**config.mk**
```make
export PLATFORM = ihp-sg13g2
export DESIGN_NAME = multiword_adder_seq_flat
export DESIGN_NICKNAME = d
export VERILOG_FILES = /design/src/rtl/multiword_adder_seq_if.sv /design/src/rtl/multiword_adder_seq.sv /design/src/flat_wrapper.sv
export SDC_FILE = /design/constraint.sdc
export NUM_CORES = 1
export LEC_CHECK = 0
export BUFFER_PORTS_ARGS = -buffer_cell sg13g2_buf_2
export CORE_MARGIN = 20
export CORE_UTILIZATION = 53
export DETAILED_ROUTE_END_ITERATION = 10
export PLACE_DENSITY = 0.86
export SLEW_MARGIN = 15
export SYNTH_ARGS = -nofsm -noshare
export SYNTH_HDL_FRONTEND = slang
export SYNTH_SLANG_ARGS = --single-unit
```
**constraint.sdc**
```tcl
create_clock -name clk -period 6.4 [get_ports clk]
set_input_delay 0.32 -clock clk [delete_from_list [all_inputs] [get_ports clk]]
set_output_delay 0.32 -clock clk [all_outputs]
set_load 0.05 [all_outputs]
```
**src/rtl/multiword_adder_seq_if.sv**
```systemverilog
// Operand/result handshake bundle for the sequential multiword adder.
// The master side supplies operands and accepts results; the slave side is the adder.
interface multiword_adder_seq_if #(
   parameter int DATA_W = 128
);
   logic              in_valid;
   logic              in_ready;
   logic [DATA_W-1:0] a;
   logic [DATA_W-1:0] b;
   logic              cin;
   logic              out_valid;
   logic              out_ready;
   logic [DATA_W-1:0] sum;
   logic              cout;
   logic              overflow;
   logic              busy;

   modport master (
      output in_valid, a, b, cin, out_ready,
      input  in_ready, out_valid, sum, cout, overflow, busy
   );

   modport slave (
      input  in_valid, a, b, cin, out_ready,
      output in_ready, out_valid, sum, cout, overflow, busy
   );
endinterface

```
**src/rtl/multiword_adder_seq.sv**
```systemverilog
// Sequential wide adder: pushes N-bit slices through one carry-select adder, LSB first,
// chaining the carry through a register between slices.

module carry_select_adder #(
   parameter int N    = 32,
   parameter int SIZE = 4
) (
   input  logic [N-1:0] a,
   input  logic [N-1:0] b,
   input  logic         cin,
   output logic [N-1:0] sum,
   output logic         cout
);
   localparam int BLOCKS = N / SIZE;

   logic [BLOCKS:0] c;
   assign c[0] = cin;

   // Each block precomputes both carry-in cases; the incoming carry only selects.
   for (genvar g = 0; g < BLOCKS; g++) begin : g_blk
      logic [SIZE:0] r0;
      logic [SIZE:0] r1;
      assign r0 = {1'b0, a[g*SIZE +: SIZE]} + {1'b0, b[g*SIZE +: SIZE]};
      assign r1 = r0 + {{SIZE{1'b0}}, 1'b1};
      assign sum[g*SIZE +: SIZE] = c[g] ? r1[SIZE-1:0] : r0[SIZE-1:0];
      assign c[g+1]              = c[g] ? r1[SIZE]     : r0[SIZE];
   end

   assign cout = c[BLOCKS];
endmodule

// state | meaning
// IDLE  | waiting for operands, in_ready high
// RUN   | one slice per cycle through the CSLA, counter selects the slice
// DONE  | result held with out_valid until the consumer takes it
module multiword_adder_seq #(
   parameter int DATA_W = 128,
   parameter int N      = 32,
   parameter int SIZE   = 4
) (
   input  logic                  clk,
   input  logic                  rst,
   multiword_adder_seq_if.slave  bus
);
   localparam int SLICES = DATA_W / N;
   localparam int CNT_W  = (SLICES > 1) ? $clog2(SLICES) : 1;
   localparam logic [CNT_W-1:0] LAST = CNT_W'(SLICES - 1);

   typedef enum logic [1:0] {IDLE, RUN, DONE} state_t;

   state_t            state_q, state_d;
   logic [CNT_W-1:0]  cnt_q;
   logic              carry_q;
   logic [DATA_W-1:0] a_q, b_q, sum_q;
   logic              cout_q, ovf_q;

   logic              in_ready, out_valid, busy;
   logic              last_slice;
   logic [N-1:0]      csla_sum;
   logic              csla_cout;

   carry_select_adder #(.N(N), .SIZE(SIZE)) u_csla (
      .a    (a_q[cnt_q*N +: N]),
      .b    (b_q[cnt_q*N +: N]),
      .cin  (carry_q),
      .sum  (csla_sum),
      .cout (csla_cout)
   );

   assign last_slice = (cnt_q == LAST);

   always_ff @(posedge clk) begin
      if (rst) state_q <= IDLE;
      else     state_q <= state_d;
   end

   always_comb begin
      state_d   = state_q;
      in_ready  = 1'b0;
      out_valid = 1'b0;
      busy      = 1'b0;
      case (state_q)
         IDLE: begin
            in_ready = 1'b1;
            if (bus.in_valid) state_d = RUN;
         end
         RUN: begin
            busy = 1'b1;
            if (last_slice) state_d = DONE;
         end
         DONE: begin
            busy      = 1'b1;
            out_valid = 1'b1;
            if (bus.out_ready) state_d = IDLE;
         end
         default: state_d = IDLE;
      endcase
   end

   always_ff @(posedge clk) begin
      if (rst) begin
         cnt_q   <= '0;
         carry_q <= 1'b0;
         a_q     <= '0;
         b_q     <= '0;
         sum_q   <= '0;
         cout_q  <= 1'b0;
         ovf_q   <= 1'b0;
      end else begin
         case (state_q)
            IDLE: begin
               if (bus.in_valid) begin
                  a_q     <= bus.a;
                  b_q     <= bus.b;
                  carry_q <= bus.cin;
                  cnt_q   <= '0;
               end
            end
            RUN: begin
               sum_q[cnt_q*N +: N] <= csla_sum;
               carry_q             <= csla_cout;
               cnt_q               <= cnt_q + 1'b1;
               // The top slice carries the result MSB, so overflow is settled here.
               if (last_slice) begin
                  cout_q <= csla_cout;
                  ovf_q  <= (a_q[DATA_W-1] == b_q[DATA_W-1]) &&
                            (csla_sum[N-1] != a_q[DATA_W-1]);
               end
            end
            default: ;
         endcase
      end
   end

   assign bus.in_ready  = in_ready;
   assign bus.out_valid = out_valid;
   assign bus.busy      = busy;
   assign bus.sum       = sum_q;
   assign bus.cout      = cout_q;
   assign bus.overflow  = ovf_q & out_valid;
endmodule

```
**src/flat_wrapper.sv**
```systemverilog
// flat-port wrapper written by rule: the top's interface ports become plain ports
module multiword_adder_seq_flat 
#(
   parameter int DATA_W = 128,
   parameter int N      = 32,
   parameter int SIZE   = 4
)
  (clk, rst, bus_in_valid, bus_a, bus_b, bus_cin, bus_out_ready, bus_in_ready, bus_out_valid, bus_sum, bus_cout, bus_overflow, bus_busy);
  multiword_adder_seq_if #(.DATA_W(DATA_W)) bus_i ();
  input  logic clk;
  input  logic rst;
  input wire logic [$bits(bus_i.in_valid)-1:0] bus_in_valid;
  input wire logic [$bits(bus_i.a)-1:0] bus_a;
  input wire logic [$bits(bus_i.b)-1:0] bus_b;
  input wire logic [$bits(bus_i.cin)-1:0] bus_cin;
  input wire logic [$bits(bus_i.out_ready)-1:0] bus_out_ready;
  output wire logic [$bits(bus_i.in_ready)-1:0] bus_in_ready;
  output wire logic [$bits(bus_i.out_valid)-1:0] bus_out_valid;
  output wire logic [$bits(bus_i.sum)-1:0] bus_sum;
  output wire logic [$bits(bus_i.cout)-1:0] bus_cout;
  output wire logic [$bits(bus_i.overflow)-1:0] bus_overflow;
  output wire logic [$bits(bus_i.busy)-1:0] bus_busy;
  assign bus_i.in_valid = bus_in_valid;
  assign bus_i.a = bus_a;
  assign bus_i.b = bus_b;
  assign bus_i.cin = bus_cin;
  assign bus_i.out_ready = bus_out_ready;
  assign bus_in_ready = bus_i.in_ready;
  assign bus_out_valid = bus_i.out_valid;
  assign bus_sum = bus_i.sum;
  assign bus_cout = bus_i.cout;
  assign bus_overflow = bus_i.overflow;
  assign bus_busy = bus_i.busy;
  multiword_adder_seq #(.DATA_W(DATA_W), .N(N), .SIZE(SIZE)) u_core (.clk(clk), .rst(rst), .bus(bus_i));
endmodule
```
==> results of run 1 <==
==> synthesized netlist by cell type <==
cell type	number	area, um2
tiehi	1	7.26
or3_1	2	25.4
mux2_1	3	54.4
nand3_1	13	118
xor2_1	26	377
buf_16	2	90.7
nor3_1	72	653
dfrbpq_1	391	19200
and2_1	10	90.7
and4_1	5	72.6
nor4_1	2	21.8
or2_1	10	90.7
buf_8	6	142
a21oi_1	348	3160
and3_1	3	38.1
a21o_1	12	152
xnor2_1	50	726
mux4_1	64	2440
o21ai_1	45	408
buf_4	5	72.6
nand2b_1	5	45.4
nand2_1	637	4620
buf_2	6	54.4
a22oi_1	9	97.6
a221oi_1	5	72.6
inv_1	24	131
nor2_1	178	1290
nor3_2	3	49.0
a21oi_2	4	58.1
nand4_1	1	10.9
buf_1	155	1120
nor2b_1	1	9.07
==> layout make-up <==
type                    count  area, um2  area share [%]
multi-input cells        1508      14700            32.9
inverters                  24        131           0.293
clock buffers              65       2750            6.18
repair buffers            591       5000            11.2
clock inverters             1       5.44          0.0122
flip-flops and latches    391      19200            43.0
tie cells                 391       2840            6.37
==> power groups by stage <==
stage          Clock [mW]  Combinational (mW)  Sequential (mW)
2_1_floorplan           0               0.315             3.54
3_3_place_gp            0               0.511             3.51
3_5_place_dp            0               0.530             3.52
4_1_cts              2.09               0.534             3.49
5_1_grt              2.17               0.591             3.50
6_report             2.08               0.542             3.49
==> path summary, 6_finish.rpt <==
kind                                                   endpoint  slack [ns]                       startpoint
worst min register to register  u_core.bus.sum[37]$_SDFFE_PP0P_        0.30  u_core.bus.sum[37]$_SDFFE_PP0P_
worst min-delay path               u_core.a_q[127]$_SDFFE_PP0P_        0.15                       bus_a[127]
worst max register to register        u_core.ovf_q$_SDFFE_PP0P_        2.47     u_core.cnt_q[0]$_SDFFE_PP0P_
worst max-delay path                  u_core.ovf_q$_SDFFE_PP0P_        2.47     u_core.cnt_q[0]$_SDFFE_PP0P_
==> cell families after synthesis <==
| group | count (synthesis) | share of synthesized area (%) |
|---|---|---|
| AO/OA/AOI/OAI | 423 | 11.1 |
| other | 1 | 0.0205 |
| multiplexers | 67 | 7.03 |
| XOR/XNOR | 76 | 3.11 |
| buffers and inverters | 198 | 4.55 |
| AND/OR/NAND/NOR | 942 | 20.1 |
| flip-flops | 391 | 54.0 |
==> through the flow <==
step	total power, mW	setup slack, ns
floorplan	3.85	3.91
global placement	4.02	2.64
detailed placement	4.05	2.52
CTS	6.11	2.51
global route	6.26	2.20
finish	6.12	2.47
==> flip-flops by register name (all words and copies together) (netlist names) <==
| register | flops |
|---|---|
| u_core.ovf_q | 1 |
| u_core.carry_q | 1 |
| u_core.state_q | 2 |
| u_core.b_q | 128 |
| u_core.cnt_q | 2 |
| u_core.bus.cout | 1 |
| u_core.bus.sum | 128 |
| u_core.a_q | 128 |
==> routing by layer <==
metal / up-vias / share of wire (%) / routed length [um]
Metal1: 8718 / - / -
Metal4: 6 / 3.8 / 3320
Metal3: 495 / 46 / 40800
Metal2: 7939 / 50 / 44300
Metal5: - / 0.12 / 109
==> worst reg2reg max path, stage delays in order (launching register included) <==
cell      delay, ns
dfrbpq_1       0.20
buf_1          0.23
buf_1          0.31
buf_1          0.38
mux4_1         0.38
xor2_1         0.17
nand4_1        0.28
a21o_1         0.18
a21o_1         0.13
o21ai_1        0.27
nand3_1        0.34
a221oi_1       0.25
o21ai_1        0.15
xnor2_1        0.26
mux2_1         0.23
a21oi_2        0.07
==> flow_metrics.py, run 1 <==
metrics = {
    "detailed_routing": {
        "wl_per_cell_um": 29.8,
        "drc": 0,
        "ant_nets": 0,
        "drtIter0Drc": 992,
        "dr.pass1.iters": 4,
        "via_per_inst": 5.78,
        "wl_um": 88500,
        "vias": 17200,
    },
    "clock_tree": {
        "cts.path.max_buffers": 3,
        "post-cts-setup-buffers": 0,
        "ctsResizeCount": 0,
        "clockRootBuffer": "buf_8",
        "cts_htree_levels": 3,
        "cts.sinks": 391,
        "tritoncts": "done",
        "clkSlewWorstSetupHoldPaths_ns": 0.03,
        "cts_hold_buf": 0,
        "clk_latency_ns": 0.34,
        "cts_made_buffers": 58,
    },
    "timing": {
        "hold-worst-slack_ns": 0.151,
        "rsz0062_at_grt": "false",
        "hold_violations": 0,
        "report.final.setup_viol": 0,
        "worstMarginPinSlew_ns": 0.502,
        "maxSlewViolCount": 0,
        "fin_crit_sh_pct": 61.4,
        "drv_fanout": 0,
        "max_slew_margin_pct": 80.0,
        "period_needed_ns": 3.93,
        "skew_ns": 0.0106,
        "max_freq_mhz": 255,
        "finalSetupTns_ns": 0,
    },
    "place": {
        "io_buffers": 393,
        "dpl.hpwl_um": 72300,
        "place_congestion": 0.606,
        "place_area_um2": 41800,
        "placed_cells": 2905,
    },
    "grt": {
        "grt_pass1_wl_um": 130000,
        "grt_use_metal2_pct": 29.7,
        "overflow": 0,
        "grt_busiest_layer": "Metal2",
        "grtUsageTotal_pct": 12.6,
        "grt_pass1_vias": 17700,
        "grt_max_degree": 9,
        "grt_use_metal3_pct": 20.9,
        "antenna_found_initial": 0,
        "use_metal4_pct": 0.625,
    },
    "floorplanning": {
        "io_pins": 394,
        "rows": 67,
        "design.core.area_um2": 65400,
        "die_w_um": 299,
        "fp.dieH_um": 299,
        "start_util_pct": 54.2,
        "taps": 0,
        "die-area_um2": 89200,
    },
    "setup_path": {
        "cp.buffers_inverters": 3,
        "crit_family": "compound AO/OA/AOI/OAI gates",
        "ff2ff_path_depth": 15,
        "worstSetupStartpointType": "flip-flop",
        "crit_type": "flip-flop to flip-flop",
        "required_ns": 6.62,
        "path_depth": 15,
        "cp_max_fo": 8,
        "worstPathCellList": "buf_1, buf_1, buf_1, mux4_1, xor2_1, nand4_1, a21o_1, a21o_1, o21ai_1, nand3_1, a221oi_1, o21ai_1, xnor2_1, mux2_1, a21oi_2",
        "slowest_stage": "mux4_1",
        "worstSetupEndpointType": "flip-flop",
        "critPathMaxStageDelay_ns": 0.38,
        "arrival_ns": 4.15,
        "crit_path_frequent_cell": "buf_1",
    },
    "synthesis": {
        "synth_seq_cells": 391,
        "ys_types": 32,
        "synth-seq-area-share_pct": 54.0,
        "avgSynthCellArea_um2": 16.9,
        "syn_area_um2": 35500,
        "netlist_instances": 2098,
        "synth-warning-count": 1,
    },
    "power": {
        "sequentialPowerShare_pct": 57.1,
        "p_comb_share_pct": 8.9,
        "power_frac_clock_pct": 34.1,
        "power_density_nw_per_um2": 137,
        "p_sw_mw": 1.10,
        "leakagePower_nw": 1590,
        "ir_drop_uv": 3660,
        "p_int_mw": 5.01,
        "netSwitchingFraction_pct": 18.0,
    },
    "final_layout": {
        "final_core_util_pct": 68.1,
        "n_antenna_cell": 0,
        "fillers": 2937,
        "drive_above_1_share_pct": 15.7,
        "fin_area_um2": 44600,
        "final_cells": 2971,
        "area_growth_pct": 25.7,
        "final_cell_mix": "nand2_1 (637), buf_2 (393), dfrbpq_1 (391), tiehi (391), a21oi_1 (348)",
        "final_nets": 3226,
        "final_common_cell": "nand2_1",
    },
    "worst_hold_path": {
        "holdPathStages": 3,
        "hp-class": "input pin to flip-flop",
    },
    "flow_run": {
        "drv_cap": 0,
    },
    "outcome": {
        "status": "completed",
    },
}
(Power assumes the default switching activity.)
==> run 2, diff against run 1 <==
Settings changed: CORE_UTILIZATION 53 to 51, PLACE_DENSITY 0.86 to 0.87.
Clock period 6.4 ns to 3.5 ns, I/O delays scaled along.
==> run 2 against run 1 <==
Effect of this change:
- total power increased by 85%
- first-iteration DRC count grew 33%
- maximum frequency rose by 19%
- cell area up 4.5%
- count of clock-buffer cells in the layout unchanged
- register-to-register slack lost 2.3 ns
- critical path type unchanged
- largest cell class unchanged
==> flow_metrics.py, run 2 (synthesized netlist as in run 1, its figures left out) <==
metrics = {
    "floorplanning": {
        "die_w_um": 304,
        "taps": 0,
        "io_pins": 394,
        "design.core.area_um2": 68700,
        "die-area_um2": 92200,
        "start_util_pct": 51.6,
        "rows": 69,
        "fp.dieH_um": 304,
    },
    "final_layout": {
        "area_growth_pct": 31.3,
        "final_cells": 3103,
        "fillers": 2971,
        "seq_area_um2": 19200,
        "final_nets": 3358,
        "final_common_cell": "nand2_1",
        "n_antenna_cell": 0,
        "drive_above_1_share_pct": 15.3,
        "final_cell_mix": "nand2_1 (637), buf_2 (402), dfrbpq_1 (391), tiehi (391), a21oi_1 (348)",
        "multi_input_area_um2": 14700,
    },
    "timing": {
        "max_slew_margin_pct": 79.2,
        "fin_crit_sh_pct": 94.4,
        "hold-worst-slack_ns": 0.0206,
        "drv_fanout": 0,
        "max_freq_mhz": 303,
        "report.final.setup_viol": 0,
        "finalSetupTns_ns": 0,
        "skew_ns": 0.0186,
        "rsz0062_at_grt": "false",
        "maxSlewViolCount": 0,
        "period_needed_ns": 3.30,
        "setup_ws_ns": 0.197,
        "hold_violations": 0,
        "worstMarginPinSlew_ns": 0.522,
    },
    "detailed_routing": {
        "dr.pass1.iters": 5,
        "vias": 18700,
        "ant_nets": 0,
        "drc": 0,
        "drtIter0Drc": 1318,
        "via_per_inst": 6.02,
        "wl_per_cell_um": 31.4,
        "wl_um": 97500,
    },
    "clock_tree": {
        "clockRootBuffer": "buf_8",
        "cts_made_buffers": 58,
        "tritoncts": "done",
        "cts.sinks": 391,
        "ctsResizeCount": 0,
        "clk_latency_ns": 0.35,
        "clkSlewWorstSetupHoldPaths_ns": 0.03,
        "cts_htree_levels": 3,
        "cts.path.max_buffers": 3,
    },
    "grt": {
        "grt_max_degree": 9,
        "overflow": 0,
        "grt_use_metal3_pct": 20.5,
        "grt_pass1_wl_um": 140000,
        "grtUsageTotal_pct": 13.1,
        "grt_use_metal2_pct": 32.5,
        "grt_pass1_vias": 18200,
        "use_metal4_pct": 0.681,
        "grt_busiest_layer": "Metal2",
        "antenna_found_initial": 0,
    },
    "place": {
        "dpl.hpwl_um": 73500,
        "place_ws_ns": 0.229,
        "io_buffers": 393,
        "placed_cells": 2923,
        "place_congestion": 0.605,
    },
    "setup_path": {
        "worstSetupEndpointType": "flip-flop",
        "slowest_stage": "buf_1",
        "cp_max_fo": 8,
        "crit_path_frequent_cell": "buf_2",
        "cp.buffers_inverters": 5,
        "crit_family": "buffers and inverters",
        "worstPathCellList": "buf_2, buf_2, buf_1, buf_2, mux4_1, and2_1, a21o_1, nand2b_1, o21ai_1, or2_1, inv_1, a21oi_1, and2_1, o21ai_1, xnor2_1, mux2_1, a21oi_2",
        "critPathMaxStageDelay_ns": 0.40,
        "required_ns": 3.73,
        "crit_type": "flip-flop to flip-flop",
        "worstSetupStartpointType": "flip-flop",
        "arrival_ns": 3.53,
    },
    "flow_run": {
        "drv_cap": 0,
    },
    "power": {
        "power_mw": 11.3,
        "power_density_nw_per_um2": 243,
        "ir_drop_uv": 8580,
        "leakagePower_nw": 1740,
    },
    "worst_hold_path": {
        "hp-class": "input pin to flip-flop",
    },
    "outcome": {
        "status": "completed",
    },
}
[run 2: final cells by class]
cell class	instances	area share [%]
Multi-Input combinational cell	1508	31.5
Inverter	24	0.281
Timing Repair Buffer	723	15.0
Sequential cell	391	41.1
Clock inverter	1	0.0117
Tie cell	391	6.09
Clock buffer	65	5.91
[run 2: final timing paths]
check / start / slack (ns) / cells after the start / endpoint
worst max-delay path: u_core.cnt_q[0]$_SDFFE_PP0P_ / 0.20 / 17 / u_core.ovf_q$_SDFFE_PP0P_
worst min-delay path: bus_b[63] / 0.02 / 3 / u_core.b_q[63]$_SDFFE_PP0P_
worst max register to register: u_core.cnt_q[0]$_SDFFE_PP0P_ / 0.20 / 17 / u_core.ovf_q$_SDFFE_PP0P_
worst min register to register: u_core.bus.sum[112]$_SDFFE_PP0P_ / 0.30 / 2 / u_core.bus.sum[112]$_SDFFE_PP0P_
[run 2: report_power, final]
group	total, mW	internal, mW	switching, mW
Combinational	1.10	0.439	0.659
Sequential	6.40	6.30	0.0923
Clock	3.84	2.50	1.34
Total	11.3	9.24	2.10
[run 2: through the flow]
stage | cell area (um2) | utilization [%]
final | 46600 | 67.8
after floorplan | 38300 | -
after CTS | 46200 | 67.2
after global placement | 42000 | 61.1
after global routing | 46600 | 67.8
after detailed placement | 42000 | 61.1
[run 2: timing repair]
item                                    in CTS  in global routing
hold endpoints to repair                    91                 21
setup buffers                                0                  2
hold buffers                                91                 21
endpoints found under the setup margin       0                  2
[run 2: tightest hold or removal path, delay by kind of cell]
| kind | cells | cell delay (ns) |
|---|---|---|
| AO/OA/AOI/OAI | 1 | 0.05 |
| AND/OR/NAND/NOR | 1 | 0.03 |
| buffers and inverters | 1 | 0.07 |
[run 2: metal layers]
layer   share of wire (%)  routed length [um]  vias to the layer above
Metal3                 43               42200                      912
Metal4                6.5                6360                       22
Metal2                 50               48800                     8750
Metal1                  -                   -                     8986
Metal5              0.078                  76                        -
==> run 3, diff against run 2 <==
Settings changed: CORE_UTILIZATION 51 to 52, SYNTH_HIERARCHICAL set to 1.
==> run 3 against run 2 <==
Effect of this change:
- sequential cell count is the same
- die area grew 7.5%
- worst setup slack gained 0.024 ns
- synthesized area grew 11%
- global-route usage grew 0.75 points
- first-iteration DRC count grew 9.6%
- via count grew 3.8%
- synthesized cell count shrank 2.0%
- worst hold slack gained 0.0088 ns
- maximum frequency grew 0.74%
- highest routed layer unchanged
- non-clock buffer count grew 128
==> flow_metrics.py, run 3 <==
metrics = {
    "floorplanning": {
        "rows": 71,
        "start_util_pct": 53.3,
        "die_w_um": 315,
        "taps": 0,
        "fp.dieH_um": 315,
        "io_pins": 394,
        "design.core.area_um2": 73700,
        "die-area_um2": 99100,
    },
    "synthesis": {
        "synth_commonest_cells": "nand2_1 (561), dfrbpq_1 (391), a21oi_2 (290)",
        "synthTopCellsByArea": "dfrbpq_1 (49%), a21oi_2 (11%), nand2_1 (10%)",
        "synth_seq_cells": 391,
        "synth.most_common_cell": "nand2_1",
        "synth-warning-count": 5,
        "yosysTopAreaCellShare_pct": 48.8,
        "avgSynthCellArea_um2": 19.1,
        "syn_area_um2": 39300,
        "netlist_instances": 2057,
        "ys.flop_type": "dfrbpq_1",
        "synth-seq-area-share_pct": 48.8,
        "synth_top_area_cell": "dfrbpq_1",
        "ys_types": 40,
    },
    "clock_tree": {
        "cts.path.max_buffers": 3,
        "cts_htree_levels": 3,
        "cts.sinks": 391,
        "tritoncts": "done",
        "clkSlewWorstSetupHoldPaths_ns": 0.03,
        "cts_made_buffers": 58,
        "clockRootBuffer": "buf_8",
        "clk_latency_ns": 0.35,
    },
    "detailed_routing": {
        "vias": 19400,
        "wl_per_cell_um": 33.7,
        "via_per_inst": 6.03,
        "ant_nets": 0,
        "drc": 0,
        "wl_um": 108000,
        "drtIter0Drc": 1445,
        "dr.pass1.iters": 5,
    },
    "timing": {
        "report.final.setup_viol": 0,
        "max_slew_margin_pct": 81.2,
        "finalSetupTns_ns": 0,
        "setup_ws_ns": 0.221,
        "worstMarginPinSlew_ns": 0.470,
        "maxSlewViolCount": 0,
        "period_needed_ns": 3.28,
        "fin_crit_sh_pct": 93.7,
        "hold_violations": 0,
        "skew_ns": 0.00899,
        "drv_fanout": 0,
        "max_freq_mhz": 305,
        "rsz0062_at_grt": "false",
    },
    "setup_path": {
        "cp.buffers_inverters": 3,
        "worstSetupStartpointType": "flip-flop",
        "crit_family": "compound AO/OA/AOI/OAI gates",
        "worstPathCellList": "buf_1, mux4_1, a22oi_1, or3_1, nand3_1, nor4_1, o21ai_1, buf_8, a21oi_1, a21oi_1, o21ai_1, a221oi_1, nor4_1, buf_1, nand2_1, a21oi_2",
        "r2r_start": "u_core/cnt_q[0]$_SDFFE_PP0P_",
        "required_ns": 3.72,
        "crit_type": "flip-flop to flip-flop",
        "cp_max_fo": 5,
        "cp-startpoint": "u_core/cnt_q[0]$_SDFFE_PP0P_",
        "arrival_ns": 3.50,
        "worstSetupEndpointType": "flip-flop",
        "slowest_stage": "mux4_1",
        "critPathMaxStageDelay_ns": 0.37,
    },
    "power": {
        "netSwitchingFraction_pct": 19.1,
        "sequentialPowerShare_pct": 55.3,
        "p_int_mw": 9.33,
        "p_comb_share_pct": 11.0,
        "p_sw_mw": 2.20,
        "ir_drop_uv": 6980,
        "power_frac_clock_pct": 33.6,
        "power_density_nw_per_um2": 226,
        "leakagePower_nw": 1850,
    },
    "grt": {
        "antenna_found_initial": 2,
        "grt_pass1_wl_um": 156000,
        "grt_pass1_vias": 19500,
        "grt_max_degree": 9,
        "grtUsageTotal_pct": 13.8,
        "overflow": 0,
    },
    "place": {
        "io_buffers": 393,
        "place_congestion": 0.589,
        "dpl.hpwl_um": 74900,
        "place_ws_ns": 0.111,
    },
    "worst_hold_path": {
        "min_from": "bus_b[15]",
        "hp-class": "input pin to flip-flop",
    },
    "final_layout": {
        "area_growth_pct": 30.0,
        "drive_above_1_share_pct": 31.5,
        "final_common_cell": "nand2_1",
        "multi_input_area_um2": 17000,
        "final_cell_mix": "nand2_1 (561), buf_2 (404), tiehi (391)",
        "final_nets": 3469,
        "fillers": 3067,
        "seq_area_um2": 19200,
    },
    "outcome": {
        "status": "completed",
    },
    "flow_run": {
        "drv_cap": 0,
    },
}
run 3: changes by cell type after synthesis, moves of 9 or more:
cell     before  now
a21oi_2       4  290
nand2_2       0  233
a21oi_1     348  119
nor2_1      178   33
buf_1       155   41
nand2_1     637  561
nor3_1       72   12
buf_4         5   40
buf_16        2   35
o21ai_1      45   25
xnor2_1      50   38
buf_2         6   17
buf_8         6   17
inv_1        24   15
run 3: metal layers:
layer	GRT usage (%)	vias to the layer above	routed length [um]
Metal3	20.6	1002	45400
Metal4	2.38	18	9550
Metal5	0	-	122
Metal1	-	9190	-
Metal2	33.9	9166	53400
run 3: cell type report:
class                   instances  share of cell area, %
flip-flops and latches        391                   37.5
multi-input cells            1500                   33.3
repair buffers                851                   18.0
tie cells                     391                   5.56
clock buffers                  65                   5.39
inverters                      15                  0.160
clock inverters                 1                 0.0107
diodes                          1                 0.0107
run 3: cell families after synthesis:
family                 count (synthesis)  synth area share, %
AND/OR/NAND/NOR                      900                 19.4
AO/OA/AOI/OAI                        464                 15.0
flip-flops                           391                 48.8
buffers and inverters                165                 7.90
XOR/XNOR                              70                 2.59
multiplexers                          66                 6.30
other                                  1               0.0185
run 3: final timing paths:
check / endpoint / cells past startpoint / slack, ns
setup / recovery: u_core/bus.sum[26]$_SDFFE_PP0P_ / 16 / 0.22
hold / removal: u_core/b_q[15]$_SDFFE_PP0P_ / 3 / 0.03
setup reg to reg: u_core/bus.sum[26]$_SDFFE_PP0P_ / 16 / 0.22
hold reg to reg: u_core/b_q[15]$_SDFFE_PP0P_ / 2 / 0.30
run 3: power groups by stage:
| stage | logic (mW) | clock network (mW) | registers [mW] |
|---|---|---|---|
| after floorplan | 0.775 | 0 | 6.43 |
| after global placement | 1.01 | 0 | 6.42 |
| after detailed placement | 1.04 | 0 | 6.42 |
| after CTS | 1.21 | 3.83 | 6.37 |
| after global routing | 1.36 | 4.03 | 6.39 |
| final | 1.27 | 3.88 | 6.38 |
run 3: worst reg2reg max path, stage delays in order (launching register included):
cell,delay [ns]
dfrbpq_1,0.27
buf_1,0.27
mux4_1,0.37
a22oi_1,0.22
or3_1,0.17
nand3_1,0.16
nor4_1,0.24
o21ai_1,0.15
buf_8,0.11
a21oi_1,0.16
a21oi_1,0.20
o21ai_1,0.18
a221oi_1,0.13
nor4_1,0.19
buf_1,0.17
nand2_1,0.10
a21oi_2,0.08
run 3: what timing repair did:
item,CTS,global route
setup buffers,0,3
hold endpoints to repair,236,7
setup endpoints to repair,0,20
hold buffers,236,7
resized for setup,0,1
run 3: through the flow:
step | std cells | power (mW) | utilization (%) | hold WS [ns] | area (um2)
6_report | 3215 | 11.5 | 69.3 | 0.0294 | 51100
5_1_grt | 3215 | 11.8 | 69.3 | 0.00605 | 51100
4_1_cts | 3204 | 11.4 | 69.1 | 0.000205 | 50900
3_5_place_dp | 2902 | 7.46 | 60.1 | 0.292 | 44300
3_3_place_gp | 2902 | 7.42 | 60.1 | 0.287 | 44300
2_1_floorplan | 2447 | 7.20 | - | 0.274 | 42100
